==> config.mk <==
export PLATFORM = ihp-sg13g2
export DESIGN_NAME = button_conditioner
export DESIGN_NICKNAME = d
export VERILOG_FILES = /design/src/rtl/btn_pkg.sv /design/src/rtl/btn_channel.sv /design/src/rtl/button_conditioner.sv
export SDC_FILE = /design/constraint.sdc
export NUM_CORES = 1
export LEC_CHECK = 0
export ABC_AREA = 0
export BUFFER_PORTS_ARGS = -buffer_cell sg13g2_buf_2
export CORE_AREA = 18 18 156 159
export DETAILED_ROUTE_END_ITERATION = 8
export DIE_AREA = 0 0 174 177
export GPL_TIMING_DRIVEN = 0
export PLACE_DENSITY_LB_ADDON = 0.05
export SLEW_MARGIN = 30
export SYNTH_ARGS = -nofsm -noshare
export SYNTH_HDL_FRONTEND = slang
export SYNTH_SLANG_ARGS = --single-unit
==> constraint.sdc <==
create_clock -name CLK100MHZ -period 1.75 [get_ports CLK100MHZ]
set_clock_uncertainty 0.15 [all_clocks]
set_input_delay 0.35 -clock CLK100MHZ [delete_from_list [all_inputs] [get_ports CLK100MHZ]]
set_output_delay 0.35 -clock CLK100MHZ [all_outputs]
set_load 0.05 [all_outputs]
==> src/rtl/btn_pkg.sv <==
// Shared definitions for the push-button front end of the digital clock.
//
// Contents:
//    rep_state_t        auto-repeat FSM states (IDLE, DELAY, REPEAT)
//    DEF_*_CYCLES       default timing constants for a 100 MHz clock
//    BTN_C .. BTN_R     bit positions of the Nexys4 DDR buttons in btn_* vectors
//    max_u()            helper used to size shared counters
package btn_pkg;

   typedef enum logic [1:0] {
      IDLE,
      DELAY,
      REPEAT
   } rep_state_t;

   // 10 ms debounce, 500 ms until the first repeat, then one repeat every 100 ms
   localparam int unsigned DEF_DEBOUNCE_CYCLES      = 1_000_000;
   localparam int unsigned DEF_REPEAT_DELAY_CYCLES  = 50_000_000;
   localparam int unsigned DEF_REPEAT_PERIOD_CYCLES = 10_000_000;

   localparam int unsigned BTN_C = 0;
   localparam int unsigned BTN_U = 1;
   localparam int unsigned BTN_D = 2;
   localparam int unsigned BTN_L = 3;
   localparam int unsigned BTN_R = 4;

   function automatic int unsigned max_u(input int unsigned a, input int unsigned b);
      return (a > b) ? a : b;
   endfunction

endpackage

==> src/rtl/btn_channel.sv <==
// One button lane: 2-flop synchroniser, debouncer, press/release strobes and,
// when BTN_AUTOREPEAT_EN is defined, the hold-to-repeat FSM.
//
// Ports:
//    clk        system clock
//    rst_n      asynchronous active-low reset
//    raw_i      raw, bouncy pad level (1 = pressed)
//    level_o    debounced level
//    press_o    one-cycle strobe in the first cycle level_o reads 1
//    release_o  one-cycle strobe in the first cycle level_o reads 0
//    repeat_o   one-cycle auto-repeat strobe while held (0 without BTN_AUTOREPEAT_EN)
module btn_channel
   import btn_pkg::*;
#(
   parameter int unsigned DEBOUNCE_CYCLES      = DEF_DEBOUNCE_CYCLES,
   parameter int unsigned REPEAT_DELAY_CYCLES  = DEF_REPEAT_DELAY_CYCLES,
   parameter int unsigned REPEAT_PERIOD_CYCLES = DEF_REPEAT_PERIOD_CYCLES
) (
   input  logic clk,
   input  logic rst_n,
   input  logic raw_i,
   output logic level_o,
   output logic press_o,
   output logic release_o,
   output logic repeat_o
);

   localparam int unsigned     DB_W    = $clog2(DEBOUNCE_CYCLES + 1);
   localparam logic [DB_W-1:0] DB_LAST = DB_W'(DEBOUNCE_CYCLES - 1);

   logic            sync1_q, sync1_d;
   logic            sync2_q, sync2_d;
   logic [DB_W-1:0] db_cnt_q, db_cnt_d;
   logic            level_q, level_d;
   logic            press_q, press_d;
   logic            rel_q, rel_d;

   // The counter only advances while the synchronised input disagrees with the
   // accepted level; any agreeing cycle drops it to zero so a glitch restarts
   // qualification from scratch.
   always_comb begin
      sync1_d  = raw_i;
      sync2_d  = sync1_q;
      db_cnt_d = '0;
      level_d  = level_q;
      if (sync2_q != level_q) begin
         if (db_cnt_q == DB_LAST) begin
            level_d = ~level_q;
         end else begin
            db_cnt_d = db_cnt_q + DB_W'(1);
         end
      end
      press_d = level_d & ~level_q;
      rel_d   = ~level_d & level_q;
   end

   always_ff @(posedge clk or negedge rst_n) begin
      if (!rst_n) begin
         sync1_q  <= 1'b0;
         sync2_q  <= 1'b0;
         db_cnt_q <= '0;
         level_q  <= 1'b0;
         press_q  <= 1'b0;
         rel_q    <= 1'b0;
      end else begin
         sync1_q  <= sync1_d;
         sync2_q  <= sync2_d;
         db_cnt_q <= db_cnt_d;
         level_q  <= level_d;
         press_q  <= press_d;
         rel_q    <= rel_d;
      end
   end

   assign level_o   = level_q;
   assign press_o   = press_q;
   assign release_o = rel_q;

`ifdef BTN_AUTOREPEAT_EN
   localparam int unsigned      REP_W     = $clog2(max_u(REPEAT_DELAY_CYCLES, REPEAT_PERIOD_CYCLES) + 1);
   localparam logic [REP_W-1:0] RD_LAST   = REP_W'(REPEAT_DELAY_CYCLES - 1);
   localparam logic [REP_W-1:0] RP_LAST   = REP_W'(REPEAT_PERIOD_CYCLES - 1);

   rep_state_t       state_q, state_d;
   logic [REP_W-1:0] rep_cnt_q, rep_cnt_d;
   logic             repeat_q, repeat_d;

   // The FSM leaves IDLE on the same edge that raises press_o, so the counter
   // holds "cycles since the press strobe" and its terminal value is one less
   // than the delay/period. A release always wins over a due repeat strobe.
   always_comb begin
      state_d   = state_q;
      rep_cnt_d = rep_cnt_q;
      repeat_d  = 1'b0;
      unique case (state_q)
         IDLE: begin
            rep_cnt_d = '0;
            if (press_d) begin
               state_d = DELAY;
            end
         end
         DELAY: begin
            if (rel_d) begin
               state_d   = IDLE;
               rep_cnt_d = '0;
            end else if (rep_cnt_q == RD_LAST) begin
               repeat_d  = 1'b1;
               state_d   = REPEAT;
               rep_cnt_d = '0;
            end else begin
               rep_cnt_d = rep_cnt_q + REP_W'(1);
            end
         end
         REPEAT: begin
            if (rel_d) begin
               state_d   = IDLE;
               rep_cnt_d = '0;
            end else if (rep_cnt_q == RP_LAST) begin
               repeat_d  = 1'b1;
               rep_cnt_d = '0;
            end else begin
               rep_cnt_d = rep_cnt_q + REP_W'(1);
            end
         end
         default: begin
            state_d   = IDLE;
            rep_cnt_d = '0;
         end
      endcase
   end

   always_ff @(posedge clk or negedge rst_n) begin
      if (!rst_n) begin
         state_q   <= IDLE;
         rep_cnt_q <= '0;
         repeat_q  <= 1'b0;
      end else begin
         state_q   <= state_d;
         rep_cnt_q <= rep_cnt_d;
         repeat_q  <= repeat_d;
      end
   end

   assign repeat_o = repeat_q;
`else
   assign repeat_o = 1'b0;
`endif

endmodule

==> src/rtl/button_conditioner.sv <==
// Push-button conditioner for the digital clock: synchronises and debounces
// every Nexys4 DDR button and produces clean levels plus press, release and
// (optionally) hold-to-repeat strobes for the clock/alarm control FSM.
//
// Build option: define BTN_AUTOREPEAT_EN to build the auto-repeat logic;
// without it btn_repeat is tied to 0 and the port is kept.
//
// Ports:
//    CLK100MHZ    100 MHz system clock; all outputs are synchronous to it
//    CPU_RESETN   asynchronous active-low reset
//    btn_raw      raw pad levels, 1 = pressed
//    btn_level    debounced levels
//    btn_press    one-cycle strobes on debounced 0->1
//    btn_release  one-cycle strobes on debounced 1->0
//    btn_repeat   one-cycle auto-repeat strobes while held
module button_conditioner
   import btn_pkg::*;
#(
   parameter int unsigned N_BTN                = 5,
   parameter int unsigned DEBOUNCE_CYCLES      = DEF_DEBOUNCE_CYCLES,
   parameter int unsigned REPEAT_DELAY_CYCLES  = DEF_REPEAT_DELAY_CYCLES,
   parameter int unsigned REPEAT_PERIOD_CYCLES = DEF_REPEAT_PERIOD_CYCLES
) (
   input  logic             CLK100MHZ,
   input  logic             CPU_RESETN,
   input  logic [N_BTN-1:0] btn_raw,
   output logic [N_BTN-1:0] btn_level,
   output logic [N_BTN-1:0] btn_press,
   output logic [N_BTN-1:0] btn_release,
   output logic [N_BTN-1:0] btn_repeat
);

   // Buttons share nothing but clock and reset.
   for (genvar i = 0; i < int'(N_BTN); i++) begin : g_btn
      btn_channel #(
         .DEBOUNCE_CYCLES     (DEBOUNCE_CYCLES),
         .REPEAT_DELAY_CYCLES (REPEAT_DELAY_CYCLES),
         .REPEAT_PERIOD_CYCLES(REPEAT_PERIOD_CYCLES)
      ) u_channel (
         .clk      (CLK100MHZ),
         .rst_n    (CPU_RESETN),
         .raw_i    (btn_raw[i]),
         .level_o  (btn_level[i]),
         .press_o  (btn_press[i]),
         .release_o(btn_release[i]),
         .repeat_o (btn_repeat[i])
      );
   end

endmodule

Word-level counts from Yosys, hierarchy flattened:

Index checks and enable logic that the tools add are counted.

* add/subtract/negate cells: 5
* equality and inequality tests: 10
* mux-type cells: 20
* bitwise logic cells: 20

Operators by type and width (count)
* $mux W20: 10
* $add A20 B1 Y20 const B: 5
* $eq A20 B20 Y1 const B: 5
* $and A1 B1 Y1: 10
* $mux W1: 10
* $not A1 Y1: 10
* $ne A1 B1 Y1: 5

* register bits after elaboration: 125
* output and inout port bits: 20
* word-level logic and storage cells: 85

Longest topological paths before layout:

Gate-level depths: netlist of the first run.

* word-level depth: 5
* gate-level depth with buffers: 7
* mapped depth without buffers: 4

By module:

From an unflattened synthesis of the first run, not the netlist that was laid out.

* cell total of the unflattened synthesis: 590
* area total of the unflattened synthesis: 10850.1 µm²

By module, submodules not included
* btn_channel: times used 5, cells an instance 118, area each 2170.0 µm²

Worst setup path before layout of the first run:

OpenSTA, ideal clock, no wires.

* path kind: register to register
* start point: register g_btn[2].u_channel.db_cnt_q[0]
* end point: register g_btn[2].u_channel.db_cnt_q[18]
* data arrival time: 1034 ps
* required time: 1462 ps
* slack: 428 ps
* cell stages (with the launch flop): 7
* buffers on the path: 2
* cells stage by stage: dfrbpq_1 > buf_8 > nand4_1 > buf_4 > nor4_2 > mux2_1 > nor4_1

* word-level cells in the longest chain between the ends: 3
* elaborated cells between the ends (all ways): 4

RTL lines
* start, declared: line btn_channel.sv:33 `logic [DB_W-1:0] db_cnt_q, db_cnt_d;`
* start signal, assigned: line btn_channel.sv:68 `db_cnt_q <= db_cnt_d;`
* $add A20 B1 Y20 / $eq A20 B20 Y1 (equally long branches): line btn_channel.sv:50, btn_channel.sv:47
* $mux W20 (*): line btn_channel.sv:47 `if (db_cnt_q == DB_LAST) begin`
* $mux W20 (*): line btn_channel.sv:46 `if (sync2_q != level_q) begin`
* named net g_btn[2].u_channel.db_cnt_d[18]: line btn_channel.sv:33

The timed path passes the listed nets; every way through them passes the cells marked *.

Final worst setup path of the first run:

* start point: register g_btn[1].u_channel.db_cnt_q[0]
* end point: register g_btn[1].u_channel.db_cnt_q[18]

* word-level cells in the longest chain between the ends: 3
* elaborated cells between the ends (all ways): 4

RTL lines (line)
* start, declared: btn_channel.sv:33
* start signal, assigned: btn_channel.sv:68
* $add A20 B1 Y20 / $eq A20 B20 Y1 (equally long branches): btn_channel.sv:50, btn_channel.sv:47
* $mux W20 (*): btn_channel.sv:47
* $mux W20 (*): btn_channel.sv:46
* named net g_btn[1].u_channel.db_cnt_d[18]: btn_channel.sv:33

Marks and branches as above.

==> flow_metrics.env, run 1 <==
export IMPL_path_cells="buf_8 > nand4_1 > buf_4 > buf_1 > nor4_2 > mux2_1 > nor4_1"
export IMPL_ys_seq_elements=125
export IMPL_synth_top_area_cell="dfrbpq_1"
export IMPL_seq_area_mm2=0.00612
export IMPL_cts_sink_count=125
export IMPL_finalWirelength_um=16600
export IMPL_synthMuxAreaShare=0.0272
export IMPL_hold_violations=0
export IMPL_hold_start="g_btn[4].u_channel.sync1_q"
export IMPL_track_usage=0.0773
export IMPL_initial_core_util=0.588
export IMPL_dpl_cell_area_mm2=0.0118
export IMPL_area_delta_synth_final_pct=18.5
export IMPL_yosysUniqueCellTypes=29
export IMPL_synth_simple_gate_area_frac=0.239
export IMPL_dp_hpwl_um=11600
export IMPL_clock_path_buffers=3
export IMPL_synth_seq_area_share=0.541
export IMPL_critPathCapture="g_btn[1].u_channel.db_cnt_q[18]"
export IMPL_final_util=0.697
export IMPL_antenna_found_initial=0
export IMPL_wire_per_inst_um=22.1
export IMPL_synth_most_common_cell="dfrbpq_1"
export IMPL_dp_cells=693
export IMPL_cp_data_arrival_time_ns=1.64
export IMPL_nNetsFinal=758
export IMPL_ys_warn_count=1
export IMPL_crit_path_start="g_btn[1].u_channel.db_cnt_q[0]"
export IMPL_hold_path_class="flip-flop to flip-flop"
export IMPL_synth_compound_area_frac=0.0128
export IMPL_rows=37
export IMPL_worstSetupStartpointType="flip-flop"
export IMPL_rsz0062_at_grt="no"
export IMPL_ys_top_cells_by_area="dfrbpq_1, xnor2_1, nor2_1, nor4_1, nor3_1"
export IMPL_ys_top_cells_by_count="dfrbpq_1, nor2_1, xnor2_1, inv_1, nor4_1"
export IMPL_routed_wl_metal4_um=381
export IMPL_worstMarginPinSlew_ns=0.328
export IMPL_route_detailed_drc=0
export IMPL_clock_root_buffer="buf_8"
export IMPL_status="finished with violations"
export IMPL_cp_data_required_time_ns=1.81
export IMPL_drv_fanout=1
export IMPL_setup_viol_count_final=0
export IMPL_n_fill_cell=870
export IMPL_power_leakage_uw=0.455
export IMPL_cts_tree="built"
export IMPL_ys_flop_type="dfrbpq_1"
export IMPL_grt_pass1_vias=4789
export IMPL_num_tap_cells=0
export IMPL_fin_crit_ns=1.58
export IMPL_wl_metal3_um=7180
export IMPL_crit_path_end_kind="flip-flop"
export IMPL_fin_area_mm2=0.0134
export IMPL_overflow=0
export IMPL_drv_slew=0
export IMPL_grt_pass1_wl_um=28800
export IMPL_clk_pin_slew_ns=0.02
export IMPL_syn_instance_count=632
export IMPL_power_per_cell_area_mw_per_mm2=582
export IMPL_clk_latency_ns=0.36
export IMPL_r2r_end="g_btn[1].u_channel.db_cnt_q[18]"
export IMPL_num_io_pins=27
export IMPL_via_per_inst=6.14
export IMPL_drive_gt1_frac=0.138
export IMPL_reg2reg_from="g_btn[1].u_channel.db_cnt_q[0]"
export IMPL_port_buffers=21
export IMPL_path_class="flip-flop to flip-flop"
export IMPL_die_h_um=177
export IMPL_cts_resized=0
export IMPL_crit_slowest_cell="nor4_2"
export IMPL_multi_input_area_mm2=0.00435
export IMPL_yosys_area_top_type_share=0.541
export IMPL_fmax_mhz=634
export IMPL_synthXorXnorAreaFrac=0.105
export IMPL_ir_drop_uv=11200
export IMPL_wl_metal2_um=9020
export IMPL_grt_max_degree=17
export IMPL_die_w_um=174
export IMPL_slew_headroom=0.869
export IMPL_fin_crit_sh=0.902
export IMPL_drt_pass1_iter_count=4
export IMPL_instances_no_fill=752
export IMPL_vias=4614
export IMPL_ff2ff_path_depth=7
export IMPL_crit_cells=7
export IMPL_crit_family="simple AND/OR/NAND/NOR gates"
export IMPL_r2r_slack_ns=0.17
export IMPL_h_tree_depth=5
export IMPL_synth_comb_area_leader="simple AND/OR/NAND/NOR gates"
export IMPL_design_core_area_mm2=0.0193
export IMPL_drv_cap=0
export IMPL_cpPeakStageDelay_ns=0.29
export IMPL_diodes=0
export IMPL_die_area_mm2=0.0308
export IMPL_critPathMaxFanout=8
export IMPL_syn_area_per_cell_um2=17.9
export IMPL_synth_area_mm2=0.0113
export IMPL_critical_path_buf_inv_count=3
export IMPL_place_gp_congestion=0.486
export IMPL_failed_checks="max-fanout violations"
export IMPL_initialDrtViolationCount=290
export IMPL_cts_inserted_buffers=49
export IMPL_ant_nets=0
area by class of cell:
cell class,count,area share
multi-input cells,398,0.324
repair buffers,64,0.0409
tie cells,5,0.00270
inverters,45,0.0182
clock inverters,3,0.00122
plain buffers,63,0.0449
clock buffers,49,0.112
flip-flops and latches,125,0.456
how the worst min path moves through the flow:
stage / endpoint / cells after the start / slack, ns
floorplan: g_btn[0].u_channel.sync2_q / 0 / 0.03
global placement: g_btn[2].u_channel.sync2_q / 0 / 0.04
detailed placement: g_btn[4].u_channel.sync2_q / 0 / 0.04
CTS: g_btn[4].u_channel.sync2_q / 0 / 0.05
global route: g_btn[2].u_channel.sync2_q / 0 / 0.04
finish: g_btn[4].u_channel.sync2_q / 0 / 0.04
worst reg2reg max path, stage by stage (launching register included):
cell,delay (ns)
dfrbpq_1,0.18
buf_8,0.08
nand4_1,0.09
buf_4,0.10
buf_1,0.15
nor4_2,0.29
mux2_1,0.25
nor4_1,0.13
cells in the final DEF (no fill, tap or decap), types with 2 or more instances in the layout:
cell           instances
dfrbpq_1             125
nor2_1                87
buf_1                 76
xnor2_1               61
inv_1                 48
nor4_1                44
nor3_1                40
buf_8                 37
buf_2                 34
nand4_1               30
nand2_1               23
nand3_1               21
xor2_1                21
mux2_1                17
buf_16                16
and4_1                11
and2_1                10
buf_4                  8
nor4_2                 7
a21oi_1                7
a21o_1                 5
tielo                  5
dlygate4sd3_1          5
and3_1                 3
or2_1                  2
o21ai_1                2
or3_1                  2
or4_1                  2
metal layers:
metal,global-route usage,share of wire,vias to the layer above
Metal5,0,0,-
Metal4,0,0.023,0
Metal3,0.119,0.43,68
Metal2,0.201,0.54,2086
Metal1,-,-,2460
timing repair:
action,in CTS,in global routing
setup buffers,0,2
hold buffers,5,0
endpoints found under the setup margin,0,8
hold endpoints to repair,5,0
power breakdown:
group	internal [µW]	switching, µW	total, µW
clock network	2710	1040	3750
logic	49.5	94.7	144
registers	3910	21.9	3930
stage by stage:
stage                     power (µW)  setup TNS (ns)  setup slack [ns]  hold slack [ns]
after floorplan                 4020               0             0.428           0.0336
after detailed placement        4090               0             0.116           0.0372
after global routing            8020               0            0.0113           0.0405
final                           7820               0             0.172           0.0437
after CTS                       7860               0            0.0962           0.0451
after global placement          4080          -59.67            -0.510           0.0372
sequential cells by signal, summed over array words and instances, names as in the netlist:
name / flops
g_btn.u_channel.db_cnt_q: 100
g_btn.u_channel.level_o: 5
g_btn.u_channel.press_o: 5
g_btn.u_channel.release_o: 5
g_btn.u_channel.sync1_q: 5
g_btn.u_channel.sync2_q: 5
kinds of logic after synthesis:
| logic type | Yosys count |
|---|---|
| flops | 125 |
| simple gates | 285 |
| mux | 17 |
| other cells | 1 |
| buf+inv | 108 |
| compound gates | 14 |
| xor+xnor | 82 |
(Power assumes the default switching activity.)
==> run 2, diff against run 1 <==
--- a/config.mk
+++ b/config.mk
@@ -10,8 +10,9 @@
 export CORE_AREA = 18 18 156 159
 export DETAILED_ROUTE_END_ITERATION = 8
 export DIE_AREA = 0 0 174 177
+export GPL_ROUTABILITY_DRIVEN = 0
 export GPL_TIMING_DRIVEN = 0
-export PLACE_DENSITY_LB_ADDON = 0.05
+export PLACE_DENSITY_LB_ADDON = 0.25
 export SLEW_MARGIN = 30
 export SYNTH_ARGS = -nofsm -noshare
 export SYNTH_HDL_FRONTEND = slang
==> run 2 against run 1 <==
Sequential power barely moved. Via count rose by 1.0%. Combinational power barely moved. Setup slack got worse by 0.070 ns. Critical path depth did not move. Critical path type unchanged. The run still ends with max-fanout violations unresolved. Register-to-register slack got worse by 0.07 ns.
==> flow_metrics.env, run 2 (synthesized netlist as in run 1, its figures left out) <==
export IMPL_fin_area_mm2=0.0134
export IMPL_dr_max_layer_used="Metal4"
export IMPL_initial_core_util=0.588
export IMPL_fin_crit_ns=1.65
export IMPL_crit_path_end_kind="flip-flop"
export IMPL_clock_root_buffer="buf_8"
export IMPL_drv_fanout=1
export IMPL_drv_cap=0
export IMPL_grt_pass1_wl_um=28600
export IMPL_path_cells="buf_2 > nand4_1 > buf_4 > buf_1 > nor4_2 > mux2_1 > nor4_1"
export IMPL_worst_slack_ns=0.102
export IMPL_antenna_found_initial=0
export IMPL_area_delta_synth_final_pct=18.3
export IMPL_r2r_end="g_btn[0].u_channel.db_cnt_q[17]"
export IMPL_wl_metal2_um=9430
export IMPL_overflow=0
export IMPL_drv_slew=0
export IMPL_drive_gt1_frac=0.138
export IMPL_regMostFlops="g_btn.u_channel.db_cnt_q"
export IMPL_pre_cts_slack_ns=0.101
export IMPL_worstMarginPinSlew_ns=0.317
export IMPL_vias=4662
export IMPL_dpl_cell_area_mm2=0.0118
export IMPL_cts_sink_count=125
export IMPL_final_common_cell="dfrbpq_1"
export IMPL_port_buffers=21
export IMPL_drt_pass1_iter_count=4
export IMPL_largest_reg_flops=100
export IMPL_critPathMaxFanout=8
export IMPL_route_detailed_drc=0
export IMPL_num_tap_cells=0
export IMPL_reg2reg_from="g_btn[0].u_channel.db_cnt_q[0]"
export IMPL_worstSetupStartpointType="flip-flop"
export IMPL_cts_resized=0
export IMPL_finalWirelength_um=16800
export IMPL_min_path_cells=0
export IMPL_cpPeakStageDelay_ns=0.27
export IMPL_nNetsFinal=755
export IMPL_r2r_slack_ns=0.10
export IMPL_cts_inserted_buffers=49
export IMPL_clock_path_buffers=3
export IMPL_cts_tree="built"
export IMPL_h_tree_depth=5
export IMPL_grt_max_degree=17
export IMPL_routed_wl_metal4_um=393
export IMPL_fmax_mhz=607
export IMPL_power_per_cell_area_mw_per_mm2=584
export IMPL_clk_latency_ns=0.36
export IMPL_initialDrtViolationCount=242
export IMPL_design_core_area_mm2=0.0193
export IMPL_die_w_um=174
export IMPL_critPathCapture="g_btn[0].u_channel.db_cnt_q[17]"
export IMPL_setup_viol_count_final=0
export IMPL_fin_crit_sh=0.942
export IMPL_ant_nets=0
export IMPL_num_io_pins=27
export IMPL_dp_hpwl_um=11900
export IMPL_cp_data_required_time_ns=1.79
export IMPL_timing_hold_ws_ns=0.0421
export IMPL_wire_per_inst_um=22.5
export IMPL_crit_slowest_cell="nor4_2"
export IMPL_failed_checks="max-fanout violations"
export IMPL_slew_headroom=0.874
export IMPL_n_fill_cell=824
export IMPL_wl_metal3_um=7030
export IMPL_die_area_mm2=0.0308
export IMPL_ff2ff_path_depth=7
export IMPL_hold_violations=0
export IMPL_status="finished with violations"
export IMPL_hold_path_class="flip-flop to flip-flop"
export IMPL_cts_setup_buffers=0
export IMPL_final_cell_mix="dfrbpq_1, nor2_1, buf_1"
export IMPL_rows=37
export IMPL_ir_drop_uv=13800
export IMPL_grt_pass1_vias=4784
export IMPL_via_per_inst=6.22
export IMPL_clk_pin_slew_ns=0.02
export IMPL_path_class="flip-flop to flip-flop"
export IMPL_diodes=0
export IMPL_rsz0062_at_grt="no"
export IMPL_cp_data_arrival_time_ns=1.69
export IMPL_crit_path_start="g_btn[0].u_channel.db_cnt_q[0]"
export IMPL_power_leakage_uw=0.467
export IMPL_track_usage=0.0768
export IMPL_die_h_um=177
run 2: changes by cell type in the layout (fill, tap and decap cells not counted), sizes merged:
cell  before  now
buf      171  168
run 2: worst min path at each step:
stage	startpoint	endpoint	slack, ns
2_1_floorplan	g_btn[0].u_channel.sync1_q	g_btn[0].u_channel.sync2_q	0.03
3_3_place_gp	g_btn[2].u_channel.sync1_q	g_btn[2].u_channel.sync2_q	0.04
3_5_place_dp	g_btn[4].u_channel.sync1_q	g_btn[4].u_channel.sync2_q	0.04
4_1_cts	g_btn[2].u_channel.sync1_q	g_btn[2].u_channel.sync2_q	0.04
5_1_grt	g_btn[4].u_channel.sync1_q	g_btn[4].u_channel.sync2_q	0.04
6_report	g_btn[4].u_channel.sync1_q	g_btn[4].u_channel.sync2_q	0.04
run 2: timing repair:
action	in CTS	in global routing
hold endpoints to repair	5	0
setup endpoints to repair	0	2
hold buffers	5	0
run 2: power breakdown:
part           switching (µW)  internal, µW
Clock                    1050          2710
Sequential               22.0          3910
Combinational            93.5          49.2
Total                    1170          6660
run 2: area by class of cell:
class	instances	area (µm²)	area share
repair buffers	61	526	0.0393
flip-flops and latches	125	6120	0.457
tie cells	5	36.3	0.00271
inverters	45	245	0.0183
clock buffers	49	1500	0.112
multi-input cells	398	4350	0.325
plain buffers	63	602	0.0449
clock inverters	3	16.3	0.00122
run 2: worst max-delay path, delay by kind of cell, from the launching register on:
family / cells / cell delay (ns)
AND/OR/NAND/NOR: 3 / 0.57
buffers and inverters: 3 / 0.36
flip-flops: 1 / 0.17
multiplexers: 1 / 0.23
run 2: per-stage QoR:
step | std cells | util | TNS [ns] | power (µW)
2_1_floorplan | 636 | - | 0 | 4020
3_3_place_gp | 657 | 0.599 | -58.96 | 4080
3_5_place_dp | 692 | 0.613 | 0 | 4090
4_1_cts | 749 | 0.696 | 0 | 7870
5_1_grt | 749 | 0.696 | 0 | 8020
6_report | 749 | 0.696 | 0 | 7830
run 2: routing by layer:
metal,vias to the layer above,global-route usage
Metal1,2458,-
Metal2,2120,0.208
Metal3,84,0.111
Metal4,0,0.000598
Metal5,-,0
